**src/rtl/fifo_rd_status_if.sv**
```systemverilog
// Consumer-side bundle of the FIFO read-domain status engine, plus the
// Gray pointers exchanged with the write-domain synchronizers.
interface fifo_rd_status_if #(
    parameter int ADDR_WIDTH = 4
);
    logic                  rd_en;
    logic [ADDR_WIDTH:0]   wr_ptr_gray_sync;
    logic [ADDR_WIDTH:0]   ae_level;
    logic                  underflow_clr;
    logic [ADDR_WIDTH-1:0] rd_addr;
    logic [ADDR_WIDTH:0]   rd_ptr_gray;
    logic                  rd_empty;
    logic                  rd_almost_empty;
    logic [ADDR_WIDTH:0]   rd_count;
    logic                  rd_underflow;

    modport master (
        output rd_en, wr_ptr_gray_sync, ae_level, underflow_clr,
        input  rd_addr, rd_ptr_gray, rd_empty, rd_almost_empty, rd_count, rd_underflow
    );

    modport slave (
        input  rd_en, wr_ptr_gray_sync, ae_level, underflow_clr,
        output rd_addr, rd_ptr_gray, rd_empty, rd_almost_empty, rd_count, rd_underflow
    );
endinterface

```
**src/rtl/fifo_rd_status.sv**
```systemverilog
// Read-domain pointer and status engine of the asynchronous FIFO: read address,
// Gray read pointer, empty / almost-empty flags, fill count and sticky underflow.
module fifo_rd_status #(
    parameter int ADDR_WIDTH = 4
) (
    input  logic                   rd_clk,
    input  logic                   rst_n,
    fifo_rd_status_if.slave        bus
);
    localparam int PW = ADDR_WIDTH + 1;

    function automatic logic [PW-1:0] gray2bin(input logic [PW-1:0] g);
        logic [PW-1:0] b;
        b[PW-1] = g[PW-1];
        for (int i = PW - 2; i >= 0; i--) begin
            b[i] = b[i+1] ^ g[i];
        end
        return b;
    endfunction

    logic [PW-1:0] rd_ptr_bin;
    logic [PW-1:0] rd_ptr_gray;
    logic          rd_empty;
    logic          rd_almost_empty;
    logic [PW-1:0] rd_count;
    logic          rd_underflow;

    logic          rd_fire;
    logic [PW-1:0] bin_next;
    logic [PW-1:0] gray_next;
    logic [PW-1:0] wr_bin;
    logic [PW-1:0] count_next;

    // Flags are computed from the next pointer so a draining read sets empty
    // on the same edge that consumes the last entry.
    // NOTE: every always_comb output gets a value on every path, so no latch is inferred.
    always_comb begin
        rd_fire    = bus.rd_en & ~rd_empty;
        bin_next   = rd_ptr_bin + PW'(rd_fire);
        gray_next  = (bin_next >> 1) ^ bin_next;
        wr_bin     = gray2bin(bus.wr_ptr_gray_sync);
        count_next = wr_bin - bin_next;
    end

    // NOTE: sequential state uses non-blocking assignments so all registers
    // sample pre-edge values regardless of statement order.
    always_ff @(posedge rd_clk or negedge rst_n) begin
        if (!rst_n) begin
            rd_ptr_bin      <= '0;
            rd_ptr_gray     <= '0;
            rd_empty        <= 1'b1;
            rd_almost_empty <= 1'b1;
            rd_count        <= '0;
            rd_underflow    <= 1'b0;
        end else begin
            rd_ptr_bin      <= bin_next;
            rd_ptr_gray     <= gray_next;
            rd_empty        <= (gray_next == bus.wr_ptr_gray_sync);
            rd_almost_empty <= (count_next <= bus.ae_level);
            rd_count        <= count_next;
            // Set has priority over clear.
            if (bus.rd_en && rd_empty) begin
                rd_underflow <= 1'b1;
            end else if (bus.underflow_clr) begin
                rd_underflow <= 1'b0;
            end
        end
    end

    assign bus.rd_addr         = rd_ptr_bin[ADDR_WIDTH-1:0];
    assign bus.rd_ptr_gray     = rd_ptr_gray;
    assign bus.rd_empty        = rd_empty;
    assign bus.rd_almost_empty = rd_almost_empty;
    assign bus.rd_count        = rd_count;
    assign bus.rd_underflow    = rd_underflow;

endmodule

```
**src/flat_wrapper.sv**
```systemverilog
// flat-port wrapper written by rule: the top's interface ports become plain ports
module fifo_rd_status_flat 
#(
    parameter int ADDR_WIDTH = 4
)
  (rd_clk, rst_n, bus_rd_en, bus_wr_ptr_gray_sync, bus_ae_level, bus_underflow_clr, bus_rd_addr, bus_rd_ptr_gray, bus_rd_empty, bus_rd_almost_empty, bus_rd_count, bus_rd_underflow);
  fifo_rd_status_if #(.ADDR_WIDTH(ADDR_WIDTH)) bus_i ();
  input  logic rd_clk;
  input  logic rst_n;
  input wire logic [$bits(bus_i.rd_en)-1:0] bus_rd_en;
  input wire logic [$bits(bus_i.wr_ptr_gray_sync)-1:0] bus_wr_ptr_gray_sync;
  input wire logic [$bits(bus_i.ae_level)-1:0] bus_ae_level;
  input wire logic [$bits(bus_i.underflow_clr)-1:0] bus_underflow_clr;
  output wire logic [$bits(bus_i.rd_addr)-1:0] bus_rd_addr;
  output wire logic [$bits(bus_i.rd_ptr_gray)-1:0] bus_rd_ptr_gray;
  output wire logic [$bits(bus_i.rd_empty)-1:0] bus_rd_empty;
  output wire logic [$bits(bus_i.rd_almost_empty)-1:0] bus_rd_almost_empty;
  output wire logic [$bits(bus_i.rd_count)-1:0] bus_rd_count;
  output wire logic [$bits(bus_i.rd_underflow)-1:0] bus_rd_underflow;
  assign bus_i.rd_en = bus_rd_en;
  assign bus_i.wr_ptr_gray_sync = bus_wr_ptr_gray_sync;
  assign bus_i.ae_level = bus_ae_level;
  assign bus_i.underflow_clr = bus_underflow_clr;
  assign bus_rd_addr = bus_i.rd_addr;
  assign bus_rd_ptr_gray = bus_i.rd_ptr_gray;
  assign bus_rd_empty = bus_i.rd_empty;
  assign bus_rd_almost_empty = bus_i.rd_almost_empty;
  assign bus_rd_count = bus_i.rd_count;
  assign bus_rd_underflow = bus_i.rd_underflow;
  fifo_rd_status #(.ADDR_WIDTH(ADDR_WIDTH)) u_core (.rd_clk(rd_clk), .rst_n(rst_n), .bus(bus_i));
endmodule
```
**config.mk**
```make
export PLATFORM = ihp-sg13g2
export DESIGN_NAME = fifo_rd_status_flat
export DESIGN_NICKNAME = d
export VERILOG_FILES = /design/src/rtl/fifo_rd_status_if.sv /design/src/rtl/fifo_rd_status.sv /design/src/flat_wrapper.sv
export SDC_FILE = /design/constraint.sdc
export NUM_CORES = 1
export LEC_CHECK = 0
export ABC_CLOCK_PERIOD_IN_PS = 2300
export BUFFER_PORTS_ARGS = -buffer_cell sg13g2_buf_4
export CAP_MARGIN = 25
export CORE_ASPECT_RATIO = 0.8
export CORE_UTILIZATION = 37
export DETAILED_ROUTE_END_ITERATION = 8
export PLACE_DENSITY = 0.63
export SYNTH_ARGS = -nofsm -noshare
export SYNTH_HDL_FRONTEND = slang
export SYNTH_SLANG_ARGS = --single-unit
```
**constraint.sdc**
```tcl
create_clock -name rd_clk -period 2.3 [get_ports rd_clk]
set_input_delay 0.23 -clock rd_clk [delete_from_list [all_inputs] [get_ports rd_clk]]
set_output_delay 0.23 -clock rd_clk [all_outputs]
set_load 0.05 [all_outputs]
```
==> flow_summary.toml, run 1 <==
[run_status]
run_status = "complete, no violations"

[timing]
setup-violations-final = 0
finalClockSkew_ns = 0.007555
whs_ns = 0.2317
layout_worst_path_cycle_share = 0.8354
setup_slack_ns = 0.3785
min_period_ns = 1.922
timing.max_slew.rel_slack = 0.8697
fanout_violations = 0
fin_setup_tns_ns = 0
timing_worst_slew_pin_value_ns = 0.3268
max_freq_ghz = 0.5204
grt_setup_unrepaired = "no"
timing.final.max_slew_violations = 0
report.final.hold_viol_count = 0

[global_route]
grt_first_pass_wirelength_mm = 7.020
grt_pass1_vias = 1126
grt_overflow = 0
grt_antenna_before_repair = 0
total_grt_usage = 0.05157
maximum_number_of_pins_on_one_net_before_global_route_repair = 9

[layout]
count_of_antenna_diodes_in_the_layout = 0
finalCoreUtilization = 0.4844
final_net_count = 193
stdcell_area_um2 = 2615
area.growth.synth_to_final_pct = 23.48
layout.cells.non_filler = 180
layout-drive-gt1-share = 0.2000

[worst_setup_path]
crit_path_top_delay_cell = "sg13g2_dfrbpq_1"
cp_data_required_time_ns = 2.38
timing.critical_path.to_type = "flop"
critical-path-max-stage-delay_ns = 0.25
timing.critical_path.arrival_ns = 2.00
start_kind = "flop"
crit_path_max_fanout = 7
cp_cell_sequence = "buf_1, xnor2_1, inv_1, and4_2, a221oi_1, xnor2_1, nand3_1, o21ai_1, a221oi_1, a21o_1"
timing.setup.critical_path_class = "flop to flop"

[cts]
cts_max_level = 2
cts_setup_buffers = 0
ctsResizeCount = 0
hold_buffers = 0
clock_sink_count = 17
cts_inserted_buffers = 5
cts-root-buf = "sg13g2_buf_4"
clkTransAtPathRegs_ns = 0.05
clockBufferDepth = 2
cts_tree = "done"
clock_latency_ns = 0.19

[detailed_routing]
route.metal3.wl_mm = 1.984
metal2_layer_wirelength_in_the_final_routing_mm = 2.056
top_signal_layer_used = "Metal4"
routed-via-count = 1093
routed_via_density = 6.072
drc = 0
detailedRoute.firstPassIterationCount = 4
antenna_violating_nets_left = 0
metal4_wirelength_um = 213
route.detailed.wl_per_inst_um = 23.63
drt_wl_total_mm = 4.254
drt-initial-drc-count = 125

[die]
die_h_um = 102.7
area_enclosed_by_the_die_boundary_um2 = 12280
die_width_um = 119.6
core_um2 = 5398
io_pins = 31
initial_core_util = 0.3923
row_count = 17
taps = 0

[hold_path]
hold_class = "primary input to asynchronous set/reset pin"

[synthesis]
post_synth_most_frequent_cells = "sg13g2_xnor2_1, sg13g2_dfrbpq_1, sg13g2_inv_1, sg13g2_nor2_1"
synth_top_cells_by_area = "sg13g2_dfrbpq_1, sg13g2_xnor2_1, sg13g2_xor2_1, sg13g2_inv_1, sg13g2_o21ai_1"
synthDominantCellAreaShare = 0.3933
yosys_warnings = 1
synthesis.area_per_instance_um2 = 15.23
post_synth_num_cell_types = 25
syn_nets = 153
ys_dominant_reg_cell = "sg13g2_dfrbpq_1"
mappedNetlistArea_um2 = 2117
syn_inst = 139
cell_type_contributing_the_most_total_cell_area_after_synthesis = "sg13g2_dfrbpq_1"
post-synth-top-count-cell = "sg13g2_xnor2_1"
number_of_synthesized_register_bits = 17
yosysSeqAreaShare = 0.3933

[power]
total_power_divided_by_cell_area_nw_per_um2 = 701.4
vdd_ir_drop_max_mv = 5.673
static-leakage-power_nw = 189.4
total_power_mw = 1.834

[placement]
place_congestion = 0.4864
dp_hpwl_mm = 3.442
buffer_ports.inserted = 30
dp_worst_setup_slack_ns = 0.3037
placedInstanceArea_um2 = 2526
placedCellCount = 172

[job]
cap_violations = 0
[cell type report]
| type | count | area, um^2 |
|---|---|---|
| sequential | 17 | 832.8 |
| inverter | 15 | 81.65 |
| clock inverter | 3 | 16.33 |
| fill | 324 | 2783 |
| multi-input combinational | 103 | 1125 |
| timing repair buffer | 37 | 486.3 |
| clock buffer | 5 | 72.58 |
[report_power, final]
part           internal (mW)  total (mW)  switching, mW
Clock                 0.0838       0.161         0.0774
Combinational          0.395        1.00          0.608
Sequential             0.611       0.669         0.0580
Total                   1.09        1.83          0.743
[cell usage in the layout (no fill, tap or decap), types with 7 or more instances in the layout]
cell,count
sg13g2_nand2_1,9
sg13g2_dfrbpq_1,17
sg13g2_xnor2_1,19
sg13g2_buf_1,7
sg13g2_inv_1,18
sg13g2_o21ai_1,9
sg13g2_nor2_1,11
sg13g2_nand3_1,8
sg13g2_buf_4,35
[worst max-delay path: cells and delay by family (launching register included)]
family | cells | cell delay [ns]
XOR/XNOR | 2 | 0.44
buffers and inverters | 2 | 0.32
flip-flops | 1 | 0.25
AND/OR/NAND/NOR | 2 | 0.25
AO/OA/AOI/OAI | 4 | 0.54
[layer usage]
layer	vias to the layer above	GRT usage
Metal5	-	0
Metal4	0	0
Metal3	45	0.08466
Metal2	479	0.1260
Metal1	569	-
[state kept, by name, indices dropped and copies added (netlist names)]
| name | flops |
|---|---|
| u_core.bus.rd_underflow | 1 |
| u_core.bus.rd_almost_empty | 1 |
| u_core.bus.rd_count | 5 |
| u_core.rd_ptr_bin | 5 |
| u_core.bus.rd_empty | 1 |
| u_core.bus.rd_ptr_gray | 4 |
[worst paths after layout]
path                                               to  depth (start not counted)                 start  slack, ns
setup / recovery           u_core.bus.rd_almost_empty                         10  u_core.rd_ptr_bin[0]       0.38
max in group asynchronous   u_core.bus.rd_ptr_gray[3]                          2                 rst_n       1.78
hold reg to reg             u_core.bus.rd_ptr_gray[0]                          1  u_core.rd_ptr_bin[1]       0.35
min in group rd_clk           u_core.bus.rd_underflow                          3     bus_underflow_clr       0.24
hold / removal             u_core.bus.rd_almost_empty                          1                 rst_n       0.23
setup reg to reg           u_core.bus.rd_almost_empty                         10  u_core.rd_ptr_bin[0]       0.38
[kinds of logic after synthesis]
group	Yosys count	synth area share
buf+inv	19	0.07541
flops	17	0.3933
mux	2	0.01714
xor+xnor	25	0.1714
simple gates	49	0.2065
compound gates	27	0.1362
Power figures use the tool's default switching activity.
==> run 2, diff against run 1 <==
ABC_CLOCK_PERIOD_IN_PS = 1750   (was 2300)
PLACE_DENSITY = 0.66   (was 0.63)
clock period = 1.75 ns   (was 2.3 ns; I/O delays follow)
==> run 2 against run 1 <==
Worst hold slack got worse by 0.071 ns. Sequential power increased by 35%. Clock power increased by 30%. Core utilization increased by 1.9 points. Setup slack got worse by 0.25 ns. Register-to-register slack got worse by 0.25 ns. Count of clock-buffer cells in the layout unchanged. Design area increased by 4.0%. Wire length increased by 0.45%. Global-route usage decreased by 0.083 points. Final cell count increased by 6.7%. Critical endpoint unchanged. Largest cell class unchanged.
==> flow_summary.toml, run 2 (synthesized netlist as in run 1, its figures left out) <==
[job]
cap_violations = 0

[die]
die_h_um = 102.7
area_enclosed_by_the_die_boundary_um2 = 12280
io_pins = 31
taps = 0
die_width_um = 119.6
initial_core_util = 0.3923
row_count = 17
core_um2 = 5398

[power]
static-leakage-power_nw = 183.4
p_clk_frac = 0.084
combinationalPowerShare = 0.557
internal_power_of_the_cells_mw = 1.506
power_frac_seq = 0.359
total_power_divided_by_cell_area_nw_per_um2 = 922.8
power.share.switching = 0.3996
switchingPower_mw = 1.002
vdd_ir_drop_max_mv = 8.125

[timing]
grt_setup_unrepaired = "no"
fin_setup_tns_ns = 0
max_freq_ghz = 0.6162
timing.max_slew.rel_slack = 0.8972
min_period_ns = 1.623
layout_worst_path_cycle_share = 0.9273
timing.final.max_slew_violations = 0
finalClockSkew_ns = 0.005076
timing_worst_slew_pin_value_ns = 0.2578
fanout_violations = 0
report.final.hold_viol_count = 0
setup-violations-final = 0

[cts]
cts-root-buf = "sg13g2_buf_4"
cts_max_level = 2
clockBufferDepth = 2
clkTransAtPathRegs_ns = 0.04
clock_latency_ns = 0.19
hold_buffers = 0
cts_tree = "done"
clock_sink_count = 17
cts_inserted_buffers = 5

[global_route]
grt_pass1_vias = 1161
maximum_number_of_pins_on_one_net_before_global_route_repair = 9
grt_first_pass_wirelength_mm = 6.955
grt_antenna_before_repair = 0
grt_overflow = 0
total_grt_usage = 0.05073

[layout]
multi_input_area_um2 = 1130
layout-drive-gt1-share = 0.2292
most_frequent_cells_in_the_layout = "sg13g2_buf_4, sg13g2_xnor2_1, sg13g2_inv_1"
sequential_cell_area_um2 = 838.3
count_of_antenna_diodes_in_the_layout = 0
final_net_count = 205
filler_cell_count = 317
largestRegisters = "u_core.bus.rd_count (5), u_core.rd_ptr_bin (5), u_core.bus.rd_ptr_gray (4)"
layout.cells.non_filler = 192
layout.cells.most_common = "sg13g2_buf_4"
area.growth.synth_to_final_pct = 28.36

[detailed_routing]
antenna_violating_nets_left = 0
drt-initial-drc-count = 93
route.metal3.wl_mm = 1.948
metal2_layer_wirelength_in_the_final_routing_mm = 2.200
drc = 0
metal4_wirelength_um = 124
detailedRoute.firstPassIterationCount = 4
drt_wl_total_mm = 4.273
routed_via_density = 5.943
routed-via-count = 1141
route.detailed.wl_per_inst_um = 22.26

[worst_setup_path]
cp_data_required_time_ns = 1.83
start_kind = "flop"
worst-r2r-cell-count = 11
timing.setup.critical_path_class = "flop to flop"
timing.critical_path.to_type = "flop"
timing.critical_path.arrival_ns = 1.70
crit_path_max_fanout = 7

[placement]
placedCellCount = 178
place_congestion = 0.4714
dp_hpwl_mm = 3.456
buffer_ports.inserted = 30

[run_status]
run_status = "complete, no violations"

[hold_path]
hold_class = "primary input to asynchronous set/reset pin"
run 2: cell types whose count changed in the layout (fill, tap and decap cells not counted), moves of 3 or more:
cell,before,now
sg13g2_dfrbpq_2,0,3
sg13g2_buf_1,7,16
sg13g2_buf_2,0,3
sg13g2_dfrbpq_1,17,14
run 2: power by group through the flow:
stage	logic [mW]	clock network, mW	registers (mW)
floorplan	0.706	0	1.14
global placement	1.32	0	0.901
detailed placement	1.33	0	0.904
CTS	1.34	0.214	0.899
global route	1.51	0.235	0.923
finish	1.40	0.209	0.901
run 2: area by class of cell:
| cell class | instances | area share |
|---|---|---|
| Sequential cell | 17 | 0.3084 |
| Timing Repair Buffer | 49 | 0.2130 |
| Multi-Input combinational cell | 103 | 0.4159 |
| Clock inverter | 3 | 0.006008 |
| Clock buffer | 5 | 0.02670 |
| Inverter | 15 | 0.03004 |
run 2: final timing paths:
| check | from | end | slack, ns |
|---|---|---|---|
| worst max-delay path | u_core.rd_ptr_bin[0] | u_core.bus.rd_almost_empty | 0.13 |
| max in group asynchronous | rst_n | u_core.bus.rd_count[4] | 1.27 |
| worst min-delay path | rst_n | u_core.rd_ptr_bin[4] | 0.16 |
| min in group rd_clk | bus_underflow_clr | u_core.bus.rd_underflow | 0.18 |
| worst max register to register | u_core.rd_ptr_bin[0] | u_core.bus.rd_almost_empty | 0.13 |
| worst min register to register | u_core.rd_ptr_bin[1] | u_core.bus.rd_ptr_gray[0] | 0.32 |
run 2: per-stage QoR:
stage               worst slack, ns  power [mW]  instance area [um^2]    util  hold WS (ns)
floorplan                   0.04590       1.845                  2119       -        0.2720
CTS                         0.02648       2.453                  2662  0.4931        0.1551
global route               0.005125       2.672                  2718  0.5035        0.1455
finish                       0.1272       2.508                  2718  0.5035        0.1610
global placement            0.07474       2.222                  2573  0.4766        0.3365
detailed placement          0.02349       2.238                  2573  0.4766        0.3450
run 2: critical path: stages (launching register included):
cell	delay, ns
sg13g2_dfrbpq_2	0.22
sg13g2_buf_1	0.14
sg13g2_xnor2_1	0.13
sg13g2_inv_1	0.06
sg13g2_buf_1	0.11
sg13g2_nor4_1	0.19
sg13g2_nor4_1	0.11
sg13g2_a221oi_1	0.19
sg13g2_a21oi_1	0.11
sg13g2_o21ai_1	0.05
sg13g2_a221oi_1	0.08
sg13g2_a21o_1	0.12
run 2: per-layer routing:
layer	share of wire	vias up	GRT usage
Metal2	0.51	528	0.1245
Metal5	0	-	0
Metal3	0.46	24	0.08289
Metal4	0.029	0	0
Metal1	-	589	-
run 2: what timing repair did:
action,CTS,global route
endpoints found under the setup margin,0,1
gates resized for setup,0,5
setup buffers,0,6
endpoints found under the hold margin,0,0
==> run 3, diff against run 2 <==
RECOVER_POWER = 50   (was not set)
==> run 3 against run 2 <==
Combinational power decreased by 3%. Final cell count unchanged. Core utilization decreased by 0.81 points. Via count increased by 0.18%. Clock skew about the same. First-iteration DRC count decreased by 6.5%. Sequential share of layout area increased by 0.50 points. Count of clock-buffer cells in the layout unchanged. Register-to-register slack about the same. Fmax increased by 0.21%. Design area decreased by 1.6%. Power decreased by 1.9%.
==> flow_summary.toml, run 3 (synthesized netlist as in run 1, its figures left out) <==
[layout]
largestRegisters = "u_core.bus.rd_count (5), u_core.rd_ptr_bin (5), u_core.bus.rd_ptr_gray (4)"
layout.cells.most_common = "sg13g2_buf_4"
multi_input_area_um2 = 1130
final_net_count = 205
filler_cell_count = 321
most_frequent_cells_in_the_layout = "sg13g2_buf_4, sg13g2_buf_1, sg13g2_xnor2_1"
area.growth.synth_to_final_pct = 26.31
sequential_cell_area_um2 = 838.3
layout-drive-gt1-share = 0.1927
count_of_antenna_diodes_in_the_layout = 0

[die]
area_enclosed_by_the_die_boundary_um2 = 12280
die_h_um = 102.7
die_width_um = 119.6
core_um2 = 5398
row_count = 17
initial_core_util = 0.3923
taps = 0
io_pins = 31

[worst_setup_path]
start_kind = "flop"
timing.setup.critical_path_class = "flop to flop"
worst_setup_path_startpoint = "u_core.rd_ptr_bin[0]"
rrSetupSlack_ns = 0.13
timing.critical_path.to_type = "flop"
critical_path.endpoint = "u_core.bus.rd_almost_empty"
worst-r2r-cell-count = 11
worst_r2r_startpoint = "u_core.rd_ptr_bin[0]"
timing.critical_path.arrival_ns = 1.70
critical_path.reg2reg.endpoint = "u_core.bus.rd_almost_empty"
crit_path_max_fanout = 7
cp_data_required_time_ns = 1.83

[cts]
clkTransAtPathRegs_ns = 0.04
cts_max_level = 2
clock_sink_count = 17
clockBufferDepth = 2
cts-root-buf = "sg13g2_buf_4"
cts_inserted_buffers = 5
clock_latency_ns = 0.19
hold_buffers = 0
cts_tree = "done"

[detailed_routing]
antenna_violating_nets_left = 0
metal4_wirelength_um = 116
route.detailed.wl_per_inst_um = 22.25
drt_wl_total_mm = 4.272
route.metal3.wl_mm = 1.946
detailedRoute.firstPassIterationCount = 4
drc = 0
drt-initial-drc-count = 87
routed_via_density = 5.953
routed-via-count = 1143
metal2_layer_wirelength_in_the_final_routing_mm = 2.208

[timing]
finalClockSkew_ns = 0.005189
layout_worst_path_cycle_share = 0.9254
min_period_ns = 1.619
grt_setup_unrepaired = "no"
timing.max_slew.rel_slack = 0.8986
setup_slack_ns = 0.1305
timing.final.max_slew_violations = 0
fanout_violations = 0
report.final.hold_viol_count = 0
max_freq_ghz = 0.6175
setup-violations-final = 0
fin_setup_tns_ns = 0
timing_worst_slew_pin_value_ns = 0.2542

[global_route]
grt_pass1_vias = 1161
grt_antenna_before_repair = 0
grt_overflow = 0
maximum_number_of_pins_on_one_net_before_global_route_repair = 9
grt_first_pass_wirelength_mm = 6.955
total_grt_usage = 0.05073

[power]
power_frac_seq = 0.364
p_clk_frac = 0.085
switchingPower_mw = 0.9998
combinationalPowerShare = 0.551
total_power_divided_by_cell_area_nw_per_um2 = 920.3
total_power_mw = 2.461
static-leakage-power_nw = 184.6
vdd_ir_drop_max_mv = 8.156
internal_power_of_the_cells_mw = 1.461
power.share.switching = 0.4062

[hold_path]
hold_class = "primary input to flop"

[job]
cap_violations = 0

[placement]
buffer_ports.inserted = 30
dp_hpwl_mm = 3.456
place_congestion = 0.4714
dp_worst_setup_slack_ns = 0.02349

[run_status]
run_status = "complete, no violations"
[run 3: cell types whose count changed in the layout (fill, tap and decap cells not counted)]
cell and delta:
sg13g2_buf_4 -7, sg13g2_buf_1 +6, sg13g2_dlygate4sd2_1 +1
[run 3: through the flow]
stage          hold WS [ns]  utilization  instances  area, um^2
6_report             0.1840       0.4955        192        2674
5_1_grt              0.1838       0.4955        192        2674
4_1_cts              0.1551       0.4931        186        2662
3_5_place_dp         0.3450       0.4766        178        2573
3_3_place_gp         0.3365       0.4766        178        2573
2_1_floorplan        0.2720            -        139        2119
[run 3: worst min-delay path by stage]
stage / start / end / slack (ns) / cells past startpoint
6_report: bus_underflow_clr / u_core.bus.rd_underflow / 0.18 / 3
5_1_grt: bus_underflow_clr / u_core.bus.rd_underflow / 0.18 / 3
4_1_cts: rst_n / u_core.rd_ptr_bin[4] / 0.16 / 1
3_5_place_dp: u_core.bus.rd_underflow / u_core.bus.rd_underflow / 0.34 / 2
3_3_place_gp: u_core.bus.rd_underflow / u_core.bus.rd_underflow / 0.34 / 2
2_1_floorplan: rst_n / u_core.bus.rd_almost_empty / 0.27 / 0
[run 3: critical path, stage by stage, from the launching register on]
cell	delay, ns
sg13g2_dfrbpq_2	0.22
sg13g2_buf_1	0.14
sg13g2_xnor2_1	0.13
sg13g2_inv_1	0.06
sg13g2_buf_1	0.11
sg13g2_nor4_1	0.19
sg13g2_nor4_1	0.11
sg13g2_a221oi_1	0.19
sg13g2_a21oi_1	0.11
sg13g2_o21ai_1	0.05
sg13g2_a221oi_1	0.08
sg13g2_a21o_1	0.12
[run 3: area by class of cell]
cell class | count | area share
clock buffer | 5 | 0.02714
clock inverter | 3 | 0.006106
inverter | 15 | 0.03053
multi-input combinational | 103 | 0.4227
sequential | 17 | 0.3134
timing repair buffer | 49 | 0.2001
[run 3: timing repair]
| action | CTS | global route |
|---|---|---|
| gates resized for setup | 0 | 5 |
| endpoints found under the hold margin | 0 | 0 |
| setup buffers | 0 | 6 |
| setup endpoints to repair | 0 | 1 |
[run 3: metal layers]
metal / global-route usage / vias to the layer above / share of wire
Metal5: 0 / - / 0
Metal4: 0 / 2 / 0.027
Metal3: 0.08289 / 26 / 0.46
Metal2: 0.1245 / 530 / 0.52
Metal1: - / 585 / -
[run 3: power groups by stage]
stage / Combinational [mW] / Clock (mW) / Sequential [mW]
after global placement: 1.32 / 0 / 0.901
after floorplan: 0.706 / 0 / 1.14
after CTS: 1.34 / 0.214 / 0.899
final: 1.36 / 0.209 / 0.897
after detailed placement: 1.33 / 0 / 0.904
after global routing: 1.47 / 0.235 / 0.917
